<file path="config.mk">
export PLATFORM = asap7
export DESIGN_NAME = fsm_sequence_generator
export DESIGN_NICKNAME = d
export VERILOG_FILES = /design/src/rtl/fsm_seqgen_pkg.sv /design/src/rtl/fsm_sequence_generator_ctr.sv /design/src/rtl/fsm_sequence_generator.sv
export SDC_FILE = /design/constraint.sdc
export NUM_CORES = 1
export LEC_CHECK = 0
export BUFFER_PORTS_ARGS = -buffer_cell BUFx2_ASAP7_75t_R
export CAP_MARGIN = 20
export CORE_MARGIN = 1.5
export CORE_UTILIZATION = 25
export CORNER = BC
export CTS_CLUSTER_SIZE = 8
export DETAILED_ROUTE_END_ITERATION = 16
export PLACE_DENSITY = 0.48
export SETUP_SLACK_MARGIN = 40.0
export SYNTH_ARGS = -nofsm -noshare
export SYNTH_HDL_FRONTEND = slang
export SYNTH_SLANG_ARGS = --single-unit
</file>
<file path="constraint.sdc">
# times in ps, capacitances in fF
create_clock -name clk -period 230 [get_ports clk]
set_input_delay 46 -clock clk [delete_from_list [all_inputs] [get_ports clk]]
set_output_delay 46 -clock clk [all_outputs]
set_load 1 [all_outputs]
</file>
<file path="src/rtl/fsm_seqgen_pkg.sv">
// Shared definitions for the serial pattern transmitter: state encoding,
// default sizes and the length clamp.
package fsm_seqgen_pkg;

  localparam int PAT_W_DEF = 8;
  localparam int REP_W_DEF = 4;

  typedef enum logic [1:0] {
    IDLE  = 2'd0,
    SHIFT = 2'd1,
    GAP   = 2'd2,
    DONE  = 2'd3
  } state_t;

  // Requested length saturates at the pattern register width.
  function automatic int unsigned clamp_len(input int unsigned l, input int unsigned max_l);
    return (l > max_l) ? max_l : l;
  endfunction

endpackage

</file>
<file path="src/rtl/fsm_sequence_generator_ctr.sv">
// seqgen_ctr: loadable down-counter with a zero flag; load wins over decrement.
module seqgen_ctr #(
  parameter int W = 4
) (
  input  logic         clk,
  input  logic         rst,
  input  logic         load,
  input  logic [W-1:0] load_val,
  input  logic         dec,
  output logic [W-1:0] cnt,
  output logic         zero
);

  always_ff @(posedge clk or posedge rst) begin
    if (rst) begin
      cnt <= '0;
    end else if (load) begin
      cnt <= load_val;
    end else if (dec) begin
      cnt <= cnt - W'(1);
    end
  end

  assign zero = (cnt == '0);

endmodule

</file>
<file path="src/rtl/fsm_sequence_generator.sv">
// Serial pattern transmitter, MSB of the active length first, with repeat count.
// Define SEQGEN_GAP_EN to insert one idle cycle between consecutive passes.
import fsm_seqgen_pkg::*;

module fsm_sequence_generator #(
  parameter  int PAT_W = PAT_W_DEF,
  parameter  int REP_W = REP_W_DEF,
  localparam int LEN_W = $clog2(PAT_W + 1)
) (
  input  logic             clk,
  input  logic             rst,
  input  logic             start,
  input  logic [PAT_W-1:0] pattern,
  input  logic [LEN_W-1:0] len,
  input  logic [REP_W-1:0] reps,
  input  logic             abort,
  output logic             ready,
  output logic             O,
  output logic             O_valid,
  output logic             done
);

  localparam int IDX_W = $clog2(PAT_W);

  state_t           state;
  logic [PAT_W-1:0] pat_q;
  logic [LEN_W-1:0] len_q;
  logic [LEN_W-1:0] len_c;

  logic [IDX_W-1:0] idx;
  logic [IDX_W-1:0] idx_load_val;
  logic             idx_zero;
  logic             idx_load;
  logic             idx_dec;
  logic [REP_W-1:0] rep_cnt;
  logic             rep_zero;

  logic accept;
  logic wrap;

  assign len_c  = LEN_W'(clamp_len(32'(len), 32'(PAT_W)));
  assign accept = (state == IDLE) && start && (len != '0);
  // End of a pass with passes remaining: reload the bit index.
  assign wrap   = (state == SHIFT) && !abort && idx_zero && !rep_zero;

  assign idx_load     = accept || wrap;
  assign idx_load_val = accept ? IDX_W'(len_c - LEN_W'(1)) : IDX_W'(len_q - LEN_W'(1));
  assign idx_dec      = (state == SHIFT) && !abort && !idx_zero;

  seqgen_ctr #(.W(IDX_W)) u_idx (
    .clk      (clk),
    .rst      (rst),
    .load     (idx_load),
    .load_val (idx_load_val),
    .dec      (idx_dec),
    .cnt      (idx),
    .zero     (idx_zero)
  );

  seqgen_ctr #(.W(REP_W)) u_rep (
    .clk      (clk),
    .rst      (rst),
    .load     (accept),
    .load_val (reps),
    .dec      (wrap),
    .cnt      (rep_cnt),
    .zero     (rep_zero)
  );

  always_ff @(posedge clk or posedge rst) begin
    if (rst) begin
      state <= IDLE;
      pat_q <= '0;
      len_q <= '0;
    end else begin
      case (state)
        IDLE: begin
          if (start) begin
            if (len != '0) begin
              pat_q <= pattern;
              len_q <= len_c;
              state <= SHIFT;
            end else begin
              state <= DONE;
            end
          end
        end
        SHIFT: begin
          if (abort) begin
            state <= IDLE;
          end else if (idx_zero) begin
            if (rep_zero) begin
              state <= DONE;
            end else begin
`ifdef SEQGEN_GAP_EN
              state <= GAP;
`else
              state <= SHIFT;
`endif
            end
          end
        end
`ifdef SEQGEN_GAP_EN
        GAP: begin
          state <= abort ? IDLE : SHIFT;
        end
`endif
        DONE: begin
          state <= IDLE;
        end
        default: begin
          state <= IDLE;
        end
      endcase
    end
  end

  // Moore decode from registered state and capture registers only.
  assign ready   = (state == IDLE);
  assign O_valid = (state == SHIFT);
  assign O       = O_valid & pat_q[idx];
  assign done    = (state == DONE);

endmodule

</file>
==> results.ini, run 1 <==
[outcome]
status = complete, no violations

[sta]
worst_pin_slew_ps = 131
fmax_ghz = 4.50
fin_crit_ps = 222
setup_viol = 0
finalCritPeriodShare_pct = 96.6
finalClockSkew_ps = 2.68
finalSetupTns_ps = 0
grt_setup_unrepaired = yes
slew_violations = 0
slew_headroom_pct = 59.0
finalWorstSetupSlack_ps = 7.81
finalHoldViolCount = 0

[clock_network]
cts_made_buffers = 3
cts-hold-fix-buffers = 0
cts_root_buf = BUFx2
clkSinkCount = 20
ctsLongestPathBuffers = 2
cts_tree = done
htree_num_levels = 1
clk_latency_ps = 34
clk_pin_slew_worst_paths_ps = 25

[synthesis]
yosysMostFrequentCell = DFFASRHQNx1
synth_area_leaders = DFFASRHQNx1 44%, NAND2x1 6.7%, OA21x2 6.6%
syn_avg_cell_area_um2 = 0.136
synth_largest_area_cell = DFFASRHQNx1
synth_top_area_share_pct = 44.4
synth_cells = 126
ys_seq_area_share_pct = 44.4
yosysUniqueCellTypes = 24
yosysWarnings = 1
synth_common_cells = 20 x DFFASRHQNx1, 18 x INVx1, 13 x NAND2x1
syn_area_um2 = 17.1
ys_async_sr_fraction_pct = 100
yosys_register_bits = 20
ys.flop_type = DFFASRHQNx1

[pwr]
p_total_w = 0.000665
vdd_drop_max_v = 0.00388
p_leak_nw = 11.1
p_per_area_nw_per_um2 = 29900

[finish]
drive_above_1_share_pct = 37.9
n_antenna_cell = 0
syn2layout_area_growth_pct = 30.3
fin_nets = 199
final.fill_count = 353
fin_util_pct = 33.5

[worst_setup_path]
cp-start-kind = register
arrival_ps = 176
crit_required_ps = 184
crit_type = reg -> out
worstSetupEndpointType = output port
path_max_fanout = 9

[die]
die_w_um = 11.3
initial_core_util_pct = 25.7
row_count = 30
dieArea_um2 = 127
core_um2 = 66.5
die-height_um = 11.3
io_pins = 24

[place]
numPortBuffers = 23
globalplace.congestion = 0.506
pre_cts_ws_ps = 31.8
post-dp-hpwl_um = 274

[drt]
wl_m2_um = 152
vias = 1288
viasPerCell = 5.43
first_iter_violations = 32
detail-route-antenna-nets = 0
m4_length_um = 31
routed_wl_um = 362
wl_m3_um = 162
avgRoutedWirePerCell_um = 1.53
drc = 0
first_pass_iters = 2

[global_routing]
grt_pass1_vias = 1241
grt_pass1_wl_um = 597
groute.usage.overall_pct = 3.70
grt_start_max_net_pins = 21
overflow = 0

[hold_path]
hold_path.class = in -> reg

[run]
drv_cap = 0

through the flow:
stage               cells  cell area, um2  hold slack [ps]
finish                237            22.2             21.5
global route          237            22.2             19.8
CTS                   233            21.9             20.8
detailed placement    227            21.2             50.1
global placement      227            21.2             49.8
floorplan             145            17.9             48.2
power breakdown:
part	total, W	switching (W)	leakage [nW]	internal [W]
Combinational	0.000359	0.000155	8.64	0.000205
Clock	0.0000579	0.0000400	0.130	0.0000179
Sequential	0.000247	0.0000436	2.35	0.000204
Total	0.000665	0.000238	11.1	0.000427
cell type report:
cell class / instances / area (um2) / area share (%)
Tie cell: 20 / 0.875 / 3.93
Inverter: 18 / 0.787 / 3.54
Timing Repair Buffer: 35 / 2.81 / 12.6
Tap cell: 60 / 1.75 / 7.86
Multi-Input combinational cell: 81 / 8.22 / 37.0
Sequential cell: 20 / 7.58 / 34.1
Clock buffer: 3 / 0.219 / 0.983
metal layers:
| metal | part of all wire (%) | vias up | global-route usage (%) |
|---|---|---|---|
| M3 | 45 | 51 | 6.70 |
| M5 | 3.9 | 0 | 1.43 |
| M2 | 42 | 724 | 8.40 |
| M4 | 8.6 | 12 | 1.67 |
| M7 | 0 | - | 0 |
| M1 | - | 501 | - |
| M6 | 0 | 0 | 0 |
cells in the final DEF, fill, tap and decap left out, types with 3 or more instances in the layout:
cell type,Yosys,layout
OR3x1,6,6
AND3x1,10,9
TIEHIx1,1,20
BUFx3,3,10
AO21x1,10,10
OA211x2,6,6
XNOR2x2,3,3
OA21x2,11,11
NOR2x1,3,3
BUFx2,2,26
INVx1,18,18
AND2x2,5,5
DFFASRHQNx1,20,20
NAND2x1,13,13
cells by family (layout without fill, tap and decap cells):
kind of cell	count (synthesis)	in the layout	synth area share, %
AND/OR/NAND/NOR	44	44	23.5
XOR/XNOR	5	5	4.87
AO/OA/AOI/OAI	32	32	19.1
flip-flops	20	20	44.4
other	1	20	0.256
buffers and inverters	24	56	7.86
worst paths after layout:
kind,from,to,slack (ps),depth (start not counted)
worst min-delay path,reps[3],u_rep.cnt[3],21,2
max in group asynchronous,rst,u_idx.cnt[2],168,2
worst max register to register,u_idx.cnt[0],u_rep.cnt[2],28,7
worst min register to register,pat_q[6],pat_q[6],50,2
worst max-delay path,u_idx.cnt[0],O,8,6
min in group asynchronous,rst,pat_q[4],40,2
flip-flops by register name (all words and copies together), names as in the netlist:
signal	count
len_q	3
pat_q	8
state	2
u_idx.cnt	3
u_rep.cnt	4
worst max-delay path, stage by stage, from the launching register on:
cell and delay (ps):
DFFASRHQNx1 45, BUFx6f 17, NAND2x1 6, OA211x2 25, OR3x1 20, AND3x1 13
BUFx2 14
timing repair:
action,in CTS,in global routing
gates resized for setup,4,1
setup endpoints to repair,6,9
pin swaps,1,1
setup buffers,3,4
(Power assumes the default switching activity.)
==> run 2, diff against run 1 <==
--- a/config.mk
+++ b/config.mk
@@ -7,12 +7,14 @@
 export LEC_CHECK = 0
 export BUFFER_PORTS_ARGS = -buffer_cell BUFx2_ASAP7_75t_R
 export CAP_MARGIN = 20
+export CELL_PAD_IN_SITES_DETAIL_PLACEMENT = 0
+export CELL_PAD_IN_SITES_GLOBAL_PLACEMENT = 2
 export CORE_MARGIN = 1.5
-export CORE_UTILIZATION = 25
+export CORE_UTILIZATION = 36
 export CORNER = BC
 export CTS_CLUSTER_SIZE = 8
 export DETAILED_ROUTE_END_ITERATION = 16
-export PLACE_DENSITY = 0.48
+export PLACE_DENSITY = 0.84
 export SETUP_SLACK_MARGIN = 40.0
 export SYNTH_ARGS = -nofsm -noshare
 export SYNTH_HDL_FRONTEND = slang
==> results.ini, run 2 (synthesis gave the netlist of run 1 again) <==
[drt]
first_pass_iters = 2
routed_wl_um = 344
wl_m3_um = 165
detail-route-antenna-nets = 0
wl_m2_um = 136
viasPerCell = 5.61
drc = 0
m4_length_um = 25
vias = 1297
avgRoutedWirePerCell_um = 1.49
first_iter_violations = 7

[sta]
finalWorstSetupSlack_ps = 6.41
grt_setup_unrepaired = yes
finalClockSkew_ps = 2.46
finalCritPeriodShare_pct = 97.2
slew_headroom_pct = 60.9
worst_pin_slew_ps = 125
fin_crit_ps = 224
finalHoldViolCount = 0
slew_violations = 0
setup_viol = 0
fmax_ghz = 4.47

[place]
pre_cts_ws_ps = 34.7
numPortBuffers = 23
placed_area_um2 = 20.9
post-dp-hpwl_um = 257
globalplace.congestion = 0.493

[clock_network]
clk_latency_ps = 34
cts_tree = done
cts_made_buffers = 3
cts-hold-fix-buffers = 0
ctsLongestPathBuffers = 2
clkSinkCount = 20
htree_num_levels = 1
clk_pin_slew_worst_paths_ps = 24
cts_root_buf = BUFx2

[global_routing]
grt_pass1_wl_um = 580
overflow = 0
grt_pass1_vias = 1235
groute.usage.overall_pct = 4.57
grt_start_max_net_pins = 21

[worst_setup_path]
cp-endpoint = O
crit_required_ps = 184
worstSetupEndpointType = output port
worst_path_max_delay_cell = DFFASRHQNx1
cp.depth = 6
cp-start-kind = register
startpoint = u_idx.cnt[0]
r2r_start = u_idx.cnt[0]
worst_r2r_endpoint = u_idx.cnt[1]
rr_worst_depth = 9
rrSetupSlack_ps = 17
crit_type = reg -> out
arrival_ps = 178
path_max_fanout = 9
cp_top_family = flip-flops
crit_chain = BUFx6f > NAND2x1 > OA211x2 > OR3x1 > AND3x1 > BUFx2
cp_num_buf_inv = 2
cpPeakStageDelay_ps = 46

[die]
die-height_um = 9.89
io_pins = 24
initial_core_util_pct = 36.9
core_um2 = 46.3
row_count = 25
die_w_um = 9.89
dieArea_um2 = 97.7

[finish]
fin_nets = 203
register_area_um2 = 7.58
final_cell_mix = 26 x BUFx2, 20 x DFFASRHQNx1, 20 x TIEHIx1
n_antenna_cell = 0
drive_above_1_share_pct = 39.8
final_common_cell = BUFx2
syn2layout_area_growth_pct = 30.3
reg.largest.list = pat_q x8, u_rep.cnt x4
largest_register_ff_count = 8
regMostFlops = pat_q
fin_area_um2 = 22.2
final.fill_count = 258
multi_input_area_um2 = 8.12

[pwr]
vdd_drop_max_v = 0.00433
p_leak_nw = 11.5
p_per_area_nw_per_um2 = 30500

[run]
drv_cap = 0

[hold_path]
hold_path.class = in -> reg

[outcome]
status = complete, no violations

run 2: changes by cell type in the layout (fill, tap and decap cells not counted):
cell    before  now
INVx1       18   17
BUFx3       10   14
AND3x2       0    1
BUFx6f       1    2
AND3x4       1    0
INVx2        0    1
BUFx4f       1    0
run 2: area by class of cell:
cell class	count	share of cell area, %
repair buffers	39	14.4
flip-flops and latches	20	34.1
inverters	18	3.60
tie cells	20	3.93
multi-input cells	81	36.5
well taps	50	6.55
clock buffers	3	0.983
run 2: where the power goes:
part	leakage [nW]	internal (W)	switching, W
Sequential	2.35	0.000204	0.0000446
Combinational	9.03	0.000216	0.000157
Clock	0.130	0.0000179	0.0000388
run 2: worst min-delay path by stage:
stage | slack (ps) | cells past startpoint | end | from
6_report | 22 | 2 | u_rep.cnt[1] | reps[1]
5_1_grt | 21 | 2 | u_rep.cnt[3] | reps[3]
4_1_cts | 21 | 2 | u_rep.cnt[1] | reps[1]
3_5_place_dp | 50 | 2 | pat_q[2] | pat_q[2]
3_3_place_gp | 50 | 2 | pat_q[2] | pat_q[2]
2_1_floorplan | 48 | 2 | pat_q[0] | pat_q[0]
run 2: what timing repair did:
action	CTS	global route
cloned	0	0
setup endpoints to repair	7	10
gates resized for setup	3	3
setup buffers	7	4
pin swaps	3	2
run 2: metrics by stage:
stage	hold WS, ps	TNS [ps]	util [%]	cells	total power, W
3_5_place_dp	49.5	0	45.2	217	0.000583
5_1_grt	20.5	-0.171	48.1	231	0.000706
2_1_floorplan	48.2	0	-	145	0.000538
3_3_place_gp	49.8	0	45.2	217	0.000581
4_1_cts	20.9	0	47.1	227	0.000668
6_report	22.2	0	48.1	231	0.000678
run 2: per-layer routing:
metal | share of wire, % | global-route usage [%] | vias to the layer above
M7 | 0 | 0 | -
M5 | 4.9 | 1.96 | 0
M2 | 40 | 10.1 | 706
M1 | - | - | 510
M4 | 7.3 | 1.60 | 16
M6 | 0 | 0 | 0
M3 | 48 | 8.62 | 65
==> run 3, diff against run 2 <==
--- a/config.mk
+++ b/config.mk
@@ -10,11 +10,11 @@
 export CELL_PAD_IN_SITES_DETAIL_PLACEMENT = 0
 export CELL_PAD_IN_SITES_GLOBAL_PLACEMENT = 2
 export CORE_MARGIN = 1.5
-export CORE_UTILIZATION = 36
+export CORE_UTILIZATION = 35
 export CORNER = BC
 export CTS_CLUSTER_SIZE = 8
 export DETAILED_ROUTE_END_ITERATION = 16
-export PLACE_DENSITY = 0.84
+export PLACE_DENSITY = 0.82
 export SETUP_SLACK_MARGIN = 40.0
 export SYNTH_ARGS = -nofsm -noshare
 export SYNTH_HDL_FRONTEND = slang
==> results.ini, run 3 (synthesis gave the netlist of run 1 again) <==
[outcome]
status = complete, no violations

[run]
drv_cap = 0

[drt]
first_iter_violations = 29
first_pass_iters = 2
vias = 1292
detail-route-antenna-nets = 0
viasPerCell = 5.59
drc = 0
routed_wl_um = 344
avgRoutedWirePerCell_um = 1.49

[sta]
grt_setup_unrepaired = yes
finalWorstSetupSlack_ps = 6.15
finalSetupTns_ps = 0
worst_pin_slew_ps = 126
finalHoldViolCount = 0
fin_crit_ps = 224
finalCritPeriodShare_pct = 97.3
fmax_ghz = 4.47
slew_violations = 0
finalClockSkew_ps = 2.66
setup_viol = 0
slew_headroom_pct = 60.7

[worst_setup_path]
path_max_fanout = 8
cpPeakStageDelay_ps = 48
worstSetupEndpointType = output port
crit_required_ps = 184
cp_num_buf_inv = 2
crit_chain = BUFx6f > NAND2x1 > OA211x2 > OR3x1 > AND3x1 > BUFx3
cp_top_family = flip-flops
arrival_ps = 178
worst_path_max_delay_cell = DFFASRHQNx1
crit_type = reg -> out
cp-start-kind = register

[die]
initial_core_util_pct = 36.3
core_um2 = 47.0
dieArea_um2 = 99.7
die-height_um = 9.98
io_pins = 24
die_w_um = 9.98
row_count = 25

[clock_network]
clkSinkCount = 20
cts-hold-fix-buffers = 0
clk_pin_slew_worst_paths_ps = 24
htree_num_levels = 1
cts_made_buffers = 3
clk_latency_ps = 34
ctsLongestPathBuffers = 2
cts_root_buf = BUFx2
cts_tree = done

[pwr]
p_leak_nw = 11.4
p_int_w = 0.000442
power.clock.fraction_pct = 8.2
seqPwrFrac_pct = 35.4
pwr-share-comb_pct = 56.4
p_sw_w = 0.000240
p_per_area_nw_per_um2 = 30700
vdd_drop_max_v = 0.00453
swShare_pct = 35.1

[finish]
fin_area_um2 = 22.2
final_cell_mix = 25 x BUFx2, 20 x DFFASRHQNx1, 20 x TIEHIx1
fin_nets = 203
final.fill_count = 270
reg.largest.list = pat_q x8, u_rep.cnt x4
drive_above_1_share_pct = 39.2
final_common_cell = BUFx2
syn2layout_area_growth_pct = 30.3
regMostFlops = pat_q
largest_register_ff_count = 8
n_antenna_cell = 0

[global_routing]
grt_pass1_wl_um = 547
grt_start_max_net_pins = 21
overflow = 0
grt_pass1_vias = 1196
groute.usage.overall_pct = 4.28

[place]
numPortBuffers = 23
placed_area_um2 = 21.0
globalplace.congestion = 0.506
post-dp-hpwl_um = 265
pre_cts_ws_ps = 29.4

[hold_path]
hold_path.class = in -> reg

run 3: cell types whose count changed in the layout (fill, tap and decap cells not counted):
cell,delta
INVx1,+1
INVx2,-1
BUFx3,+1
BUFx2,-1
run 3: cell type report:
class	count	area [um2]	share of cell area, %
clock buffers	3	0.219	0.983
flip-flops and latches	20	7.58	34.1
tie cells	20	0.875	3.93
multi-input cells	81	8.12	36.5
well taps	50	1.46	6.55
inverters	18	0.787	3.54
repair buffers	39	3.21	14.4
run 3: per-stage QoR:
stage          std cells  total power, W  hold slack [ps]  utilization [%]
3_5_place_dp         218        0.000588             49.7             44.7
4_1_cts              228        0.000669             21.5             46.4
6_report             231        0.000682             21.9             47.3
2_1_floorplan        145        0.000538             48.2                -
5_1_grt              231        0.000706             20.0             47.3
3_3_place_gp         218        0.000585             49.9             44.7
run 3: worst paths after layout:
| check | start | to | slack [ps] | depth (start not counted) |
|---|---|---|---|---|
| worst max-delay path | u_idx.cnt[0] | O | 6 | 6 |
| worst min-delay path | reps[1] | u_rep.cnt[1] | 22 | 2 |
| worst max register to register | state[0] | u_rep.cnt[2] | 37 | 6 |
| worst min register to register | pat_q[0] | pat_q[0] | 50 | 2 |
| max in group asynchronous | rst | u_rep.cnt[2] | 170 | 2 |
| min in group asynchronous | rst | len_q[1] | 40 | 2 |
run 3: worst register-to-register path: stages, from the launching register on:
cell and delay (ps):
DFFASRHQNx1 45, BUFx3 18, BUFx6f 13, OR5x1 42, OR3x1 27, XNOR2x2 22, AO21x1 13
run 3: metal layers:
layer	GRT usage, %	vias to the layer above	routed length [um]
M4	1.59	16	29
M5	1.73	0	14
M6	0	0	0
M1	-	510	-
M2	9.22	704	139
M7	0	-	0
M3	8.32	62	160
run 3: power by group through the flow:
stage / clock network [W] / logic [W] / registers (W)
after floorplan: 0 / 0.000284 / 0.000254
after global placement: 0 / 0.000329 / 0.000256
after detailed placement: 0 / 0.000332 / 0.000256
after CTS: 0.0000579 / 0.000370 / 0.000241
after global routing: 0.0000606 / 0.000400 / 0.000245
final: 0.0000562 / 0.000385 / 0.000241
run 3: what timing repair did:
item	CTS	global route
pin swaps	4	5
resized for setup	0	4
setup buffers	7	3
endpoints found under the setup margin	5	7
